**src/rtl/traffic_pkg.sv**
```systemverilog
// Shared lamp encodings, direction indices and tracker phases for the
// traffic light monitor.
package traffic_pkg;

  localparam logic [2:0] LIGHT_RED    = 3'b100;
  localparam logic [2:0] LIGHT_YELLOW = 3'b010;
  localparam logic [2:0] LIGHT_GREEN  = 3'b001;

  typedef enum logic [1:0] {DIR_N, DIR_S, DIR_E, DIR_W} dir_e;

  typedef enum logic [1:0] {PH_RED, PH_GREEN, PH_YELLOW} phase_e;

endpackage

```
**src/rtl/traffic_dir_tracker.sv**
```systemverilog
// Per-direction phase tracker: follows one lamp bus tick by tick and flags
// encoding, transition and dwell violations for the current sample.
module traffic_dir_tracker
  import traffic_pkg::*;
#(
  parameter int GREEN_MIN    = 2,
  parameter int GREEN_MAX    = 10,
  parameter int YELLOW_TICKS = 2
) (
  input  logic       clk,
  input  logic       rst_a,
  input  logic       tick,
  input  logic [2:0] lights,
  output logic       non_red,
  output logic       to_green,
  output logic       to_red,
  output logic       enc_err,
  output logic       seq_err,
  output logic       tim_err
);

  localparam int              DW_W   = $clog2(GREEN_MAX + 2);
  localparam logic [DW_W-1:0] DW_SAT = DW_W'(GREEN_MAX + 1);

  phase_e          phase, phase_nxt, obs;
  logic [DW_W-1:0] dwell, dwell_nxt;
  logic            legal;

  always_ff @(posedge clk or negedge rst_a) begin
    if (!rst_a) begin
      phase <= PH_RED;
      dwell <= '0;
    end else if (tick) begin
      phase <= phase_nxt;
      dwell <= dwell_nxt;
    end
  end

  always_comb begin
    phase_nxt = phase;
    dwell_nxt = dwell;
    obs       = PH_RED;
    legal     = 1'b1;
    to_green  = 1'b0;
    to_red    = 1'b0;
    seq_err   = 1'b0;
    tim_err   = 1'b0;
    non_red   = (lights != LIGHT_RED);
    case (lights)
      LIGHT_RED:    obs = PH_RED;
      LIGHT_YELLOW: obs = PH_YELLOW;
      LIGHT_GREEN:  obs = PH_GREEN;
      default:      legal = 1'b0;
    endcase
    enc_err = ~legal;
    // A malformed code leaves phase and dwell untouched.
    if (legal) begin
      if (obs == phase) begin
        if (dwell != DW_SAT) dwell_nxt = dwell + 1'b1;
        // Saturation keeps this from re-firing within the same green phase.
        if (phase == PH_GREEN && int'(dwell) + 1 == GREEN_MAX) tim_err = 1'b1;
      end else begin
        phase_nxt = obs;
        dwell_nxt = '0;
        case (phase)
          PH_RED: begin
            to_green = (obs == PH_GREEN);
            seq_err  = (obs == PH_YELLOW);
          end
          PH_GREEN: begin
            seq_err = (obs == PH_RED);
            tim_err = (obs == PH_YELLOW) && (int'(dwell) + 1 < GREEN_MIN);
          end
          PH_YELLOW: begin
            seq_err = (obs == PH_GREEN);
            to_red  = (obs == PH_RED);
            tim_err = (obs == PH_RED) && (int'(dwell) + 1 != YELLOW_TICKS);
          end
          default: ;
        endcase
      end
    end
  end

endmodule

```
**src/rtl/traffic_light_monitor.sv**
```systemverilog
// Passive checker for traffic_control outputs: safety, encoding, sequence
// and dwell checks with sticky flags, error count and rotation count.
module traffic_light_monitor
  import traffic_pkg::*;
#(
  parameter int GREEN_MIN    = 2,
  parameter int GREEN_MAX    = 10,
  parameter int YELLOW_TICKS = 2,
  parameter int ERR_CNT_W    = 8
) (
  input  logic                 clk,
  input  logic                 rst_a,
  input  logic                 clk_out,
  input  logic [2:0]           n_lights,
  input  logic [2:0]           s_lights,
  input  logic [2:0]           e_lights,
  input  logic [2:0]           w_lights,
  input  logic                 clr_err,
  output logic                 err_conflict,
  output logic                 err_encoding,
  output logic                 err_sequence,
  output logic                 err_timing,
  output logic                 err_any,
  output logic [ERR_CNT_W-1:0] err_count,
  output logic [1:0]           active_dir,
  output logic                 active_valid,
  output logic [15:0]          rot_count
);

  logic       clk_out_q, tick;
  logic [2:0] lamps [4];
  logic [3:0] non_red, to_green, to_red, enc_err, seq_err, tim_err;
  logic [2:0] nr_cnt;
  logic [1:0] nr_idx;
  dir_e       exp_dir, exp_dir_nxt;
  logic       exp_any, exp_any_nxt;
  logic [2:0] prog, prog_nxt;
  logic       rot_seq_err, rot_inc;
  logic       c_conf, c_enc, c_seq, c_tim, c_any;

  assign lamps[0] = n_lights;
  assign lamps[1] = s_lights;
  assign lamps[2] = e_lights;
  assign lamps[3] = w_lights;

  // Falling edge of the strobe, half a strobe after the controller updates.
  assign tick = clk_out_q & ~clk_out;

  for (genvar i = 0; i < 4; i++) begin : g_dir
    traffic_dir_tracker #(
      .GREEN_MIN   (GREEN_MIN),
      .GREEN_MAX   (GREEN_MAX),
      .YELLOW_TICKS(YELLOW_TICKS)
    ) u_trk (
      .clk     (clk),
      .rst_a   (rst_a),
      .tick    (tick),
      .lights  (lamps[i]),
      .non_red (non_red[i]),
      .to_green(to_green[i]),
      .to_red  (to_red[i]),
      .enc_err (enc_err[i]),
      .seq_err (seq_err[i]),
      .tim_err (tim_err[i])
    );
  end

  always_comb begin
    nr_cnt = '0;
    nr_idx = '0;
    for (int d = 0; d < 4; d++) begin
      if (non_red[d]) begin
        nr_cnt = nr_cnt + 3'd1;
        nr_idx = 2'(d);
      end
    end
  end

  // prog counts how many of N,S,E,W have gone green in order so far.
  always_comb begin
    exp_any_nxt = exp_any;
    exp_dir_nxt = exp_dir;
    prog_nxt    = prog;
    rot_seq_err = 1'b0;
    rot_inc     = 1'b0;
    for (int d = 0; d < 4; d++) begin
      if (to_green[d]) begin
        if (!exp_any && exp_dir != dir_e'(2'(d))) rot_seq_err = 1'b1;
        exp_dir_nxt = dir_e'(2'(d + 1));
        exp_any_nxt = 1'b0;
        if (d == 0)                prog_nxt = 3'd1;
        else if (prog == 3'(d))    prog_nxt = 3'(d + 1);
        else                       prog_nxt = 3'd0;
      end
    end
    if (to_red[DIR_W] && prog_nxt == 3'd4) begin
      rot_inc  = 1'b1;
      prog_nxt = 3'd0;
    end
  end

  assign c_conf = (nr_cnt > 3'd1);
  assign c_enc  = |enc_err;
  assign c_seq  = (|seq_err) | rot_seq_err;
  assign c_tim  = |tim_err;
  assign c_any  = c_conf | c_enc | c_seq | c_tim;

  always_ff @(posedge clk or negedge rst_a) begin
    if (!rst_a) begin
      clk_out_q    <= 1'b0;
      exp_any      <= 1'b1;
      exp_dir      <= DIR_N;
      prog         <= '0;
      rot_count    <= '0;
      active_dir   <= '0;
      active_valid <= 1'b0;
      err_conflict <= 1'b0;
      err_encoding <= 1'b0;
      err_sequence <= 1'b0;
      err_timing   <= 1'b0;
      err_count    <= '0;
    end else begin
      clk_out_q <= clk_out;
      if (tick) begin
        exp_any      <= exp_any_nxt;
        exp_dir      <= exp_dir_nxt;
        prog         <= prog_nxt;
        rot_count    <= rot_count + {15'd0, rot_inc};
        active_valid <= (nr_cnt == 3'd1);
        if (nr_cnt == 3'd1) active_dir <= nr_idx;
      end
      // A tick error coinciding with a clear survives the clear.
      if (clr_err) begin
        err_conflict <= tick & c_conf;
        err_encoding <= tick & c_enc;
        err_sequence <= tick & c_seq;
        err_timing   <= tick & c_tim;
        err_count    <= (tick && c_any) ? ERR_CNT_W'(1) : '0;
      end else if (tick) begin
        err_conflict <= err_conflict | c_conf;
        err_encoding <= err_encoding | c_enc;
        err_sequence <= err_sequence | c_seq;
        err_timing   <= err_timing | c_tim;
        if (c_any && err_count != '1) err_count <= err_count + 1'b1;
      end
    end
  end

  assign err_any = err_conflict | err_encoding | err_sequence | err_timing;

endmodule

```
**config.mk**
```make
export PLATFORM = ihp-sg13g2
export DESIGN_NAME = traffic_light_monitor
export DESIGN_NICKNAME = d
export VERILOG_FILES = /design/src/rtl/traffic_pkg.sv /design/src/rtl/traffic_dir_tracker.sv /design/src/rtl/traffic_light_monitor.sv
export SDC_FILE = /design/constraint.sdc
export NUM_CORES = 1
export LEC_CHECK = 0
export BUFFER_PORTS_ARGS = -buffer_cell sg13g2_buf_2
export CAP_MARGIN = 20
export CORE_ASPECT_RATIO = 1.25
export CORE_MARGIN = 20
export CORE_UTILIZATION = 40
export CTS_BUF_LIST = sg13g2_buf_8
export CTS_CLUSTER_SIZE = 5
export DETAILED_ROUTE_END_ITERATION = 10
export PLACE_DENSITY = 0.64
export SYNTH_ARGS = -nofsm -noshare
export SYNTH_HDL_FRONTEND = slang
export SYNTH_HIERARCHICAL = 1
export SYNTH_SLANG_ARGS = --single-unit
export TNS_END_PERCENT = 50
```
**constraint.sdc**
```tcl
create_clock -name clk -period 1.5 [get_ports clk]
set_input_delay 0.225 -clock clk [delete_from_list [all_inputs] [get_ports clk]]
set_output_delay 0.225 -clock clk [all_outputs]
set_load 0.005 [all_outputs]
```
==> out/metrics.cfg, run 1 <==
[outcome]
status=finished, violations left
violations=max-fanout violations

[route]
metal2Wirelength_um=8940
drtIter0Drc=296
drc=0
wl_um=16200
dr.pass1.iters=4
wl_metal4_um=724
wl_per_cell_um=22.0
wl_metal3_um=6490
viasPerCell=6.09
drtAntennaViolNets=0
routed-via-count=4463

[critical_path]
cp.required_ns=1.61
critPathLaunchType=flop
rr_startpoint=g_dir[3].u_trk/phase[0]$_DFFE_PN0P_
path_max_fanout=6
crit_arrival_ns=1.53
crit_path_end_kind=flop
cp-startpoint=g_dir[3].u_trk/phase[0]$_DFFE_PN0P_
critPathKind=flop to flop

[cts]
clk_pin_slew_ns=0.03
root_buffer=buf_8
worstSkewPairLatency_ns=0.23
cts_tree=built
clkSinkCount=62
cts_hold_buffers=0
cts_buffers=17
cts_buffer_depth=2
h-tree-depth=4

[worst_hold_path]
hold_class=primary input to flop
hold_start=clk_out

[logic_synthesis]
netlist_area_um2=7780
syn_inst=538
yosysWarningCount=7
avgSynthCellArea_um2=14.5
synth_nets=554

[power_and_ir_drop]
p_leak_uw=0.622
ir_drop_mv=6.52
p_total_uw=4260
power.density_nw_per_um2=443

[timing]
setup_viol=0
worst_slew_pin_slew_ns=0.354
worst_slack_ns=0.0824
min_period_over_period_pct=94.5
maxSlewViolCount=0
fin_tns_setup_ns=0
hold_violations=0
skew_ns=0.00980
drv_fanout=1
max_freq_ghz=0.705
period_needed_ns=1.42
relSlewSlack_pct=85.9

[layout]
fin_nets=749
register_area_um2=3040
area_growth_pct=23.5
postLayoutCoreUtil_pct=51.1
fillers=1105
multi_input_comb_area_um2=4260
diodes=0
final_layout_size_suffix_gt1_share_pct=15.0
instances_no_fill=733

[floorplan]
dieHeight_um=196
fp.dieArea_um2=32300
initial_core_util_pct=41.4
die_w_um=165
core.rowCount=40
core_area_um2=18800
tap_cells=0
io_pins=48

[placement]
port_buffers=47
placed_cells=709
dp.final_hpwl_um=13000
dp_slack_ns=-0.117
globalplace.congestion=0.476

[grt]
grt_use_total_pct=6.85
antenna_found_initial=0
grt_pass1_wl_um=25800
grt_max_degree=17
grt_pass1_vias=4233
globalRouteOverflowTotal=0

[run]
drv_cap=0

-- layout make-up --
type / instances / area share [%]
Multi-Input combinational cell: 412 / 44.3
Inverter: 44 / 2.51
Timing Repair Buffer: 196 / 17.2
Sequential cell: 62 / 31.6
Clock buffer: 17 / 4.18
Clock inverter: 2 / 0.113
-- layer usage --
metal / vias up / GRT usage [%] / part of all wire, %
Metal5: - / 0 / 0
Metal2: 2007 / 18.3 / 55
Metal1: 2342 / - / -
Metal3: 114 / 9.88 / 40
Metal4: 0 / 0 / 4.5
-- registers in the layout, indices dropped and copies added, names as in the netlist, 2 cells and up --
register and count:
err_count 8, g_dir.u_trk/dwell 16, rot_count 16, prog 3, active_dir 2, g_dir.u_trk/phase 8, exp_dir 2
-- path summary, 6_finish.rpt --
kind | slack, ns | end | cells past startpoint
min in group asynchronous | 0.26 | g_dir[1].u_trk/phase[1]$_DFFE_PN0P_ | 1
setup / recovery | 0.08 | err_count[1]$_DFFE_PN0P_ | 7
hold reg to reg | 0.28 | rot_count[15]$_DFFE_PN0P_ | 1
hold / removal | 0.1 | clk_out_q$_DFF_PN0_ | 1
max in group asynchronous | 0.82 | err_count[3]$_DFFE_PN0P_ | 3
setup reg to reg | 0.08 | err_count[1]$_DFFE_PN0P_ | 7
-- per-stage QoR --
step,hold WS [ns],cell area (µm²)
finish,0.0980,9600
global route,0.0764,9600
CTS,0.0861,9490
detailed placement,0.275,9060
global placement,0.271,9060
floorplan,0.257,7780
-- where the power goes --
| part | internal, µW | switching, µW |
|---|---|---|
| sequential | 2350 | 74.5 |
| clock | 825 | 454 |
| combinational | 255 | 294 |
| total | 3440 | 822 |
-- timing repair --
item | in CTS | in global routing
resized for setup | 1 | 12
setup buffers | 0 | 5
pin swaps | 1 | 7
gates cloned | 0 | 0
endpoints found under the setup margin | 7 | 23
-- critical path, stage by stage (launching register included) --
cell and delay, ns:
dfrbpq_1 0.21, inv_1 0.07, and4_2 0.23, buf_1 0.12, nor4_1 0.07, or4_1 0.29, a21oi_1 0.13, mux2_1 0.18
-- cells in the final DEF (no fill, tap or decap) --
cell	count
a21o_1	15
a21oi_1	24
a21oi_2	10
a221oi_1	11
a22oi_1	27
and2_1	8
and3_1	4
and4_1	2
and4_2	3
buf_1	127
buf_2	59
buf_4	4
buf_8	23
dfrbpq_1	62
inv_1	45
inv_2	1
mux2_1	10
nand2_1	43
nand2_2	1
nand2b_1	22
nand3_1	18
nand3b_1	6
nand4_1	16
nor2_1	38
nor2b_1	34
nor2b_2	4
nor3_1	13
nor3_2	1
nor4_1	5
nor4_2	4
o21ai_1	52
or2_1	7
or3_1	5
or4_1	8
xnor2_1	6
xor2_1	15
Power figures use the tool's default switching activity.
==> run 2: changes to the inputs <==
Settings changed: CORE_UTILIZATION 40 to 55, PLACE_DENSITY 0.64 to 0.83.
==> run 2 against run 1 <==
- the flow still finishes with violations (max-fanout violations)
- routed wire length is 4.2% higher
- clock skew is 0.0051 ns lower
- power is 0.93% higher
- first-iteration DRC count is 27% higher
- critical path depth is 1 higher
- sequential share of layout area is 0.45 points higher
- final area is 0.81% lower
- sequential power hardly changed
- global-route usage is 2.0 points higher
- critical endpoint is now rot_count[11]$_DFFE_PN0P_
- highest routed layer unchanged
==> out/metrics.cfg, run 2 (synthesis results as in run 1) <==
[outcome]
status=finished, violations left
violations=max-fanout violations

[timing]
drv_fanout=1  ; unchanged
worst_slew_pin_slew_ns=0.361  ; +0.00690 ns
hold_violations=0  ; unchanged
period_needed_ns=1.46  ; +0.0384 ns
skew_ns=0.00470  ; -0.00510 ns
holdWs_ns=0.101  ; +0.00323 ns
max_freq_ghz=0.687  ; -2.6%
maxSlewViolCount=0  ; unchanged
fin_tns_setup_ns=0  ; unchanged
worst_slack_ns=0.0440  ; -0.0384 ns
min_period_over_period_pct=97.1  ; +2.6 points
relSlewSlack_pct=85.6  ; -0.28 points
setup_viol=0  ; unchanged

[layout]
postLayoutCoreUtil_pct=69.9  ; +19 points
area_growth_pct=22.5
top_regs=g_dir.u_trk/dwell: 16 flops, rot_count: 16 flops
layout_common_cells=126 x buf_1, 59 x buf_2, 52 x o21ai_1, 52 x dfrbpq_1, 44 x inv_1
fin_nets=742  ; -0.93%
fin_area_um2=9530  ; -0.81%
final_layout_size_suffix_gt1_share_pct=16.7  ; +1.7 points
final_common_cell=buf_1
diodes=0  ; unchanged

[cts]
cts_buffers=17  ; unchanged
cts_buffer_depth=2  ; unchanged
cts_hold_buffers=0  ; unchanged
cts_tree=built
clk_pin_slew_ns=0.03  ; about the same
clkSinkCount=62  ; unchanged
worstSkewPairLatency_ns=0.22  ; about the same
h-tree-depth=4  ; unchanged
root_buffer=buf_8

[placement]
dp_slack_ns=-0.177  ; -0.0594 ns
dp.final_hpwl_um=12700  ; -2.2%
globalplace.congestion=0.512  ; +7.7%
port_buffers=47  ; unchanged
dpl_cell_area_um2=8920  ; -1.6%

[floorplan]
core.rowCount=34  ; -15%
fp.dieArea_um2=25300  ; -22%
io_pins=48  ; unchanged
dieHeight_um=173  ; -12%
initial_core_util_pct=57.1  ; +16 points
core_area_um2=13600  ; -27%
tap_cells=0  ; unchanged
die_w_um=146  ; -11%

[grt]
globalRouteOverflowTotal=0  ; unchanged
antenna_found_initial=0  ; unchanged
grt_max_degree=17  ; unchanged
grt_pass1_vias=4275  ; +0.99%
grt_pass1_wl_um=26600  ; +3.2%
grt_use_total_pct=8.88  ; +2.0 points

[critical_path]
critPathLaunchType=flop
crit_path_max_incr_delay_ns=0.21  ; -0.08 ns
crit_buf_inv=2  ; unchanged
crit_path_end_kind=flop
cp_top_family=simple AND/OR/NAND/NOR gates
crit_chain=inv_1, and4_2, nor4_2, a22oi_1, buf_1, nand3b_1, nor4_1, xor2_1
path_max_fanout=6  ; unchanged
cp.required_ns=1.60  ; about the same
cp_slowest_cell=dfrbpq_1
crit_arrival_ns=1.55  ; +0.02 ns
critPathKind=flop to flop

[worst_hold_path]
hold_class=primary input to flop

[route]
wl_per_cell_um=23.2  ; +5.2%
wl_um=16800  ; +4.2%
viasPerCell=6.46  ; +6.0%
drtAntennaViolNets=0  ; unchanged
routed-via-count=4687  ; +5.0%
dr.pass1.iters=4  ; unchanged
drc=0  ; unchanged
drtIter0Drc=376  ; +27%

[power_and_ir_drop]
p_leak_uw=0.317  ; -49%
power.density_nw_per_um2=451  ; +1.8%
ir_drop_mv=4.63  ; -29%

[run]
drv_cap=0  ; unchanged

[run 2: changes by cell type in the layout (fill, tap and decap cells not counted), sizes merged]
cell and delta:
buf -7
[run 2: worst paths after layout]
path / start / to / slack (ns) / depth (start not counted)
worst max register to register: g_dir[0].u_trk/phase[0]$_DFFE_PN0P_ / rot_count[11]$_DFFE_PN0P_ / 0.04 / 8
worst min-delay path: clk_out / clk_out_q$_DFF_PN0_ / 0.10 / 1
max in group asynchronous: rst_a / g_dir[3].u_trk/dwell[3]$_DFFE_PN0P_ / 0.78 / 3
worst min register to register: rot_count[15]$_DFFE_PN0P_ / rot_count[15]$_DFFE_PN0P_ / 0.28 / 1
worst max-delay path: g_dir[0].u_trk/phase[0]$_DFFE_PN0P_ / rot_count[11]$_DFFE_PN0P_ / 0.04 / 8
min in group asynchronous: rst_a / g_dir[1].u_trk/dwell[3]$_DFFE_PN0P_ / 0.25 / 1
[run 2: worst register-to-register path, stage delays in order (launching register included)]
cell and delay (ns):
dfrbpq_1 0.21, inv_1 0.06, and4_2 0.14, nor4_2 0.16, a22oi_1 0.17, buf_1 0.12, nand3b_1 0.13, nor4_1 0.20
xor2_1 0.14
[run 2: timing repair]
action / CTS / global route
gates resized for setup: 4 / 25
endpoints found under the hold margin: 0 / 0
pin swaps: 5 / 15
setup endpoints to repair: 11 / 24
setup buffers: 2 / 8
[run 2: power breakdown]
group	total, µW	internal, µW	switching (µW)
Sequential	2440	2370	79.6
Clock	1300	826	475
Combinational	552	253	299
[run 2: layout make-up]
| type | instances | area [µm²] |
|---|---|---|
| fill | 650 | 4110 |
| sequential | 62 | 3060 |
| clock inverter | 2 | 10.9 |
| inverter | 44 | 243 |
| timing repair buffer | 189 | 1530 |
| multi-input combinational | 412 | 4290 |
| clock buffer | 17 | 401 |
[run 2: through the flow]
stage / cells / power [µW]
final: 726 / 4300
after global routing: 726 / 4440
after CTS: 719 / 4270
after detailed placement: 698 / 2960
after global placement: 698 / 2930
after floorplan: 538 / 2750
[run 2: metal layers]
layer   vias to the layer above  routed length (µm)  GRT usage [%]
Metal1                     2326                   -              -
Metal2                     2097                9000           25.2
Metal4                        0                1560          0.394
Metal3                      264                6270           11.6
Metal5                        -                   0              0
==> run 3: changes to the inputs <==
Settings changed: BUFFER_PORTS_ARGS -buffer_cell sg13g2_buf_2 to not set, CORE_UTILIZATION 55 to 59, DONT_BUFFER_PORTS set to 1, PLACE_DENSITY 0.83 to 0.84.
==> run 3 against run 2 <==
- the run still ends with max-fanout violations unresolved
- sequential power hardly changed
- die area is 5.1% lower
- clock power hardly changed
- clock skew is 0.00078 ns higher
- sequential share of layout area is 3.5 points higher
- largest power group unchanged
==> out/metrics.cfg, run 3 (synthesis results as in run 1) <==
[outcome]
status=finished, violations left
violations=max-fanout violations

[cts]
root_buffer=buf_8
worstSkewPairLatency_ns=0.23  ; about the same
cts_tree=built
cts_buffer_depth=2  ; unchanged
h-tree-depth=4  ; unchanged
clk_pin_slew_ns=0.03  ; about the same
clkSinkCount=62  ; unchanged
cts_hold_buffers=0  ; unchanged
cts_buffers=17  ; unchanged

[route]
dr.pass1.iters=4  ; unchanged
highest_layer=Metal4
wl_um=14700  ; -13%
drc=0  ; unchanged
viasPerCell=6.79  ; +5.1%
metal2Wirelength_um=7960  ; -12%
wl_metal4_um=852  ; -45%
wl_per_cell_um=23.9  ; +3.2%
routed-via-count=4160  ; -11%
wl_metal3_um=5860  ; -6.5%
drtAntennaViolNets=0  ; unchanged
drtIter0Drc=313  ; -17%

[timing]
worst_slack_ns=0.0507  ; +0.00668 ns
min_period_over_period_pct=96.6  ; -0.45 points
fin_tns_setup_ns=0  ; unchanged
max_freq_ghz=0.690  ; +0.46%
period_needed_ns=1.45  ; -0.00668 ns
hold_violations=0  ; unchanged
drv_fanout=1  ; unchanged
rsz0062_at_grt=yes
skew_ns=0.00548  ; +0.000780 ns
worst_slew_pin_slew_ns=0.324  ; -0.0366 ns
maxSlewViolCount=0  ; unchanged
setup_viol=0  ; unchanged
relSlewSlack_pct=87.1  ; +1.5 points

[grt]
grt_use_total_pct=8.38  ; -0.50 points
grt_pass1_vias=3711  ; -13%
grt_max_degree=63  ; +46
grt_pass1_wl_um=23200  ; -13%
antenna_found_initial=0  ; unchanged
globalRouteOverflowTotal=0  ; unchanged

[layout]
layout_common_cells=67 x buf_1, 57 x dfrbpq_1, 52 x o21ai_1, 44 x nand2_1, 43 x inv_1
diodes=0  ; unchanged
top_regs=g_dir.u_trk/dwell: 16 flops, rot_count: 16 flops
fin_nets=629  ; -15%
final_layout_size_suffix_gt1_share_pct=10.1  ; -6.6 points
fillers=649  ; -0.15%
instances_no_fill=613  ; -16%
area_growth_pct=10.2
final_common_cell=buf_1

[critical_path]
crit_path_end_kind=flop
cp.required_ns=1.60  ; about the same
critPathKind=flop to flop
cp_top_family=simple AND/OR/NAND/NOR gates
path_max_fanout=6  ; unchanged
crit_arrival_ns=1.55  ; about the same
crit_chain=inv_2, and4_2, buf_1, mux2_1, nor4_1, or4_1, a21oi_1, mux2_1
crit_buf_inv=2  ; unchanged
crit_path_max_incr_delay_ns=0.26  ; +0.05 ns
crit_top_cell=mux2_1
critPathLaunchType=flop
cp_slowest_cell=or4_1

[placement]
port_buffers=0  ; -100%
globalplace.congestion=0.477  ; -6.9%
dp_slack_ns=-0.0256  ; +0.151 ns
placed_cells=587  ; -16%
dp.final_hpwl_um=10900  ; -14%

[power_and_ir_drop]
power.density_nw_per_um2=486  ; +7.7%
p_clk_share_pct=31.1  ; +0.8 points
p_switching_uw=777  ; -9.0%
ir_drop_mv=7.63  ; +65%
power_frac_seq_pct=58.4  ; +1.5 points
switching_share_pct=18.6  ; -1.2 points
p_total_uw=4170  ; -3.1%
p_int_uw=3390  ; -1.6%
comb_power_share_pct=10.5  ; -2.3 points
p_leak_uw=0.303  ; -4.1%

[floorplan]
initial_core_util_pct=61.0  ; +3.9 points
die_w_um=143  ; -2.5%
io_pins=48  ; unchanged
fp.dieArea_um2=24000  ; -5.1%
core_area_um2=12800  ; -6.5%
dieHeight_um=168  ; -2.7%
tap_cells=0  ; unchanged
core.rowCount=33  ; -2.9%

[run]
drv_cap=0  ; unchanged

[worst_hold_path]
hold_class=primary input to flop

run 3: changes by cell type in the layout (fill, tap and decap cells not counted), moves of 2 or more:
cell / previous run / this run
dfrbpq_2: 10 / 5
nor3_2: 4 / 2
buf_1: 126 / 67
nor3_1: 10 / 12
buf_2: 59 / 7
dfrbpq_1: 52 / 57
run 3: area by class of cell:
class | instances | area (µm²) | share of cell area (%)
inverters | 44 | 245 | 2.86
flip-flops and latches | 62 | 3050 | 35.5
clock buffers | 17 | 401 | 4.68
clock inverters | 2 | 10.9 | 0.127
repair buffers | 76 | 588 | 6.86
multi-input cells | 412 | 4280 | 49.9
run 3: through the flow:
stage	hold WS [ns]	area (µm²)	utilization (%)
after floorplan	0.257	7780	-
after global placement	0.258	7990	62.7
after detailed placement	0.258	7990	62.7
after CTS	0.0117	8410	65.9
after global routing	0.00376	8570	67.2
final	0.0272	8570	67.2
run 3: metal layers:
layer / global-route usage (%) / vias up
Metal4: 0.286 / 0
Metal5: 0 / -
Metal1: - / 2099
Metal2: 22.8 / 1909
Metal3: 11.6 / 152
run 3: power groups by stage:
stage / Sequential (µW) / Combinational [µW] / Clock, µW
floorplan: 2440 / 306 / 0
global placement: 2440 / 391 / 0
detailed placement: 2440 / 409 / 0
CTS: 2430 / 413 / 1310
global route: 2440 / 479 / 1390
finish: 2430 / 436 / 1300
run 3: worst paths after layout:
check,start,to,slack [ns],depth (start not counted)
max,g_dir[2].u_trk/phase[0]$_DFFE_PN0P_,err_count[1]$_DFFE_PN0P_,0.05,8
min,clk_out,clk_out_q$_DFF_PN0_,0.03,0
max reg2reg,g_dir[2].u_trk/phase[0]$_DFFE_PN0P_,err_count[1]$_DFFE_PN0P_,0.05,8
min reg2reg,rot_count[15]$_DFFE_PN0P_,rot_count[15]$_DFFE_PN0P_,0.30,1
max in group asynchronous,rst_a,g_dir[3].u_trk/dwell[1]$_DFFE_PN0P_,1.35,0
min in group asynchronous,rst_a,g_dir[1].u_trk/dwell[0]$_DFFE_PN0P_,0.11,0
run 3: worst reg2reg max path: stages (launching register included):
cell and delay [ns]:
dfrbpq_2 0.19, inv_2 0.03, and4_2 0.22, buf_1 0.11, mux2_1 0.12, nor4_1 0.06
or4_1 0.26, a21oi_1 0.14, mux2_1 0.19
run 3: timing repair:
item                                    4_1_cts  5_1_grt
pin swaps                                     2       16
gates cloned                                  0        0
endpoints found under the setup margin        9       24
setup buffers                                 0        7
gates resized for setup                       1       29
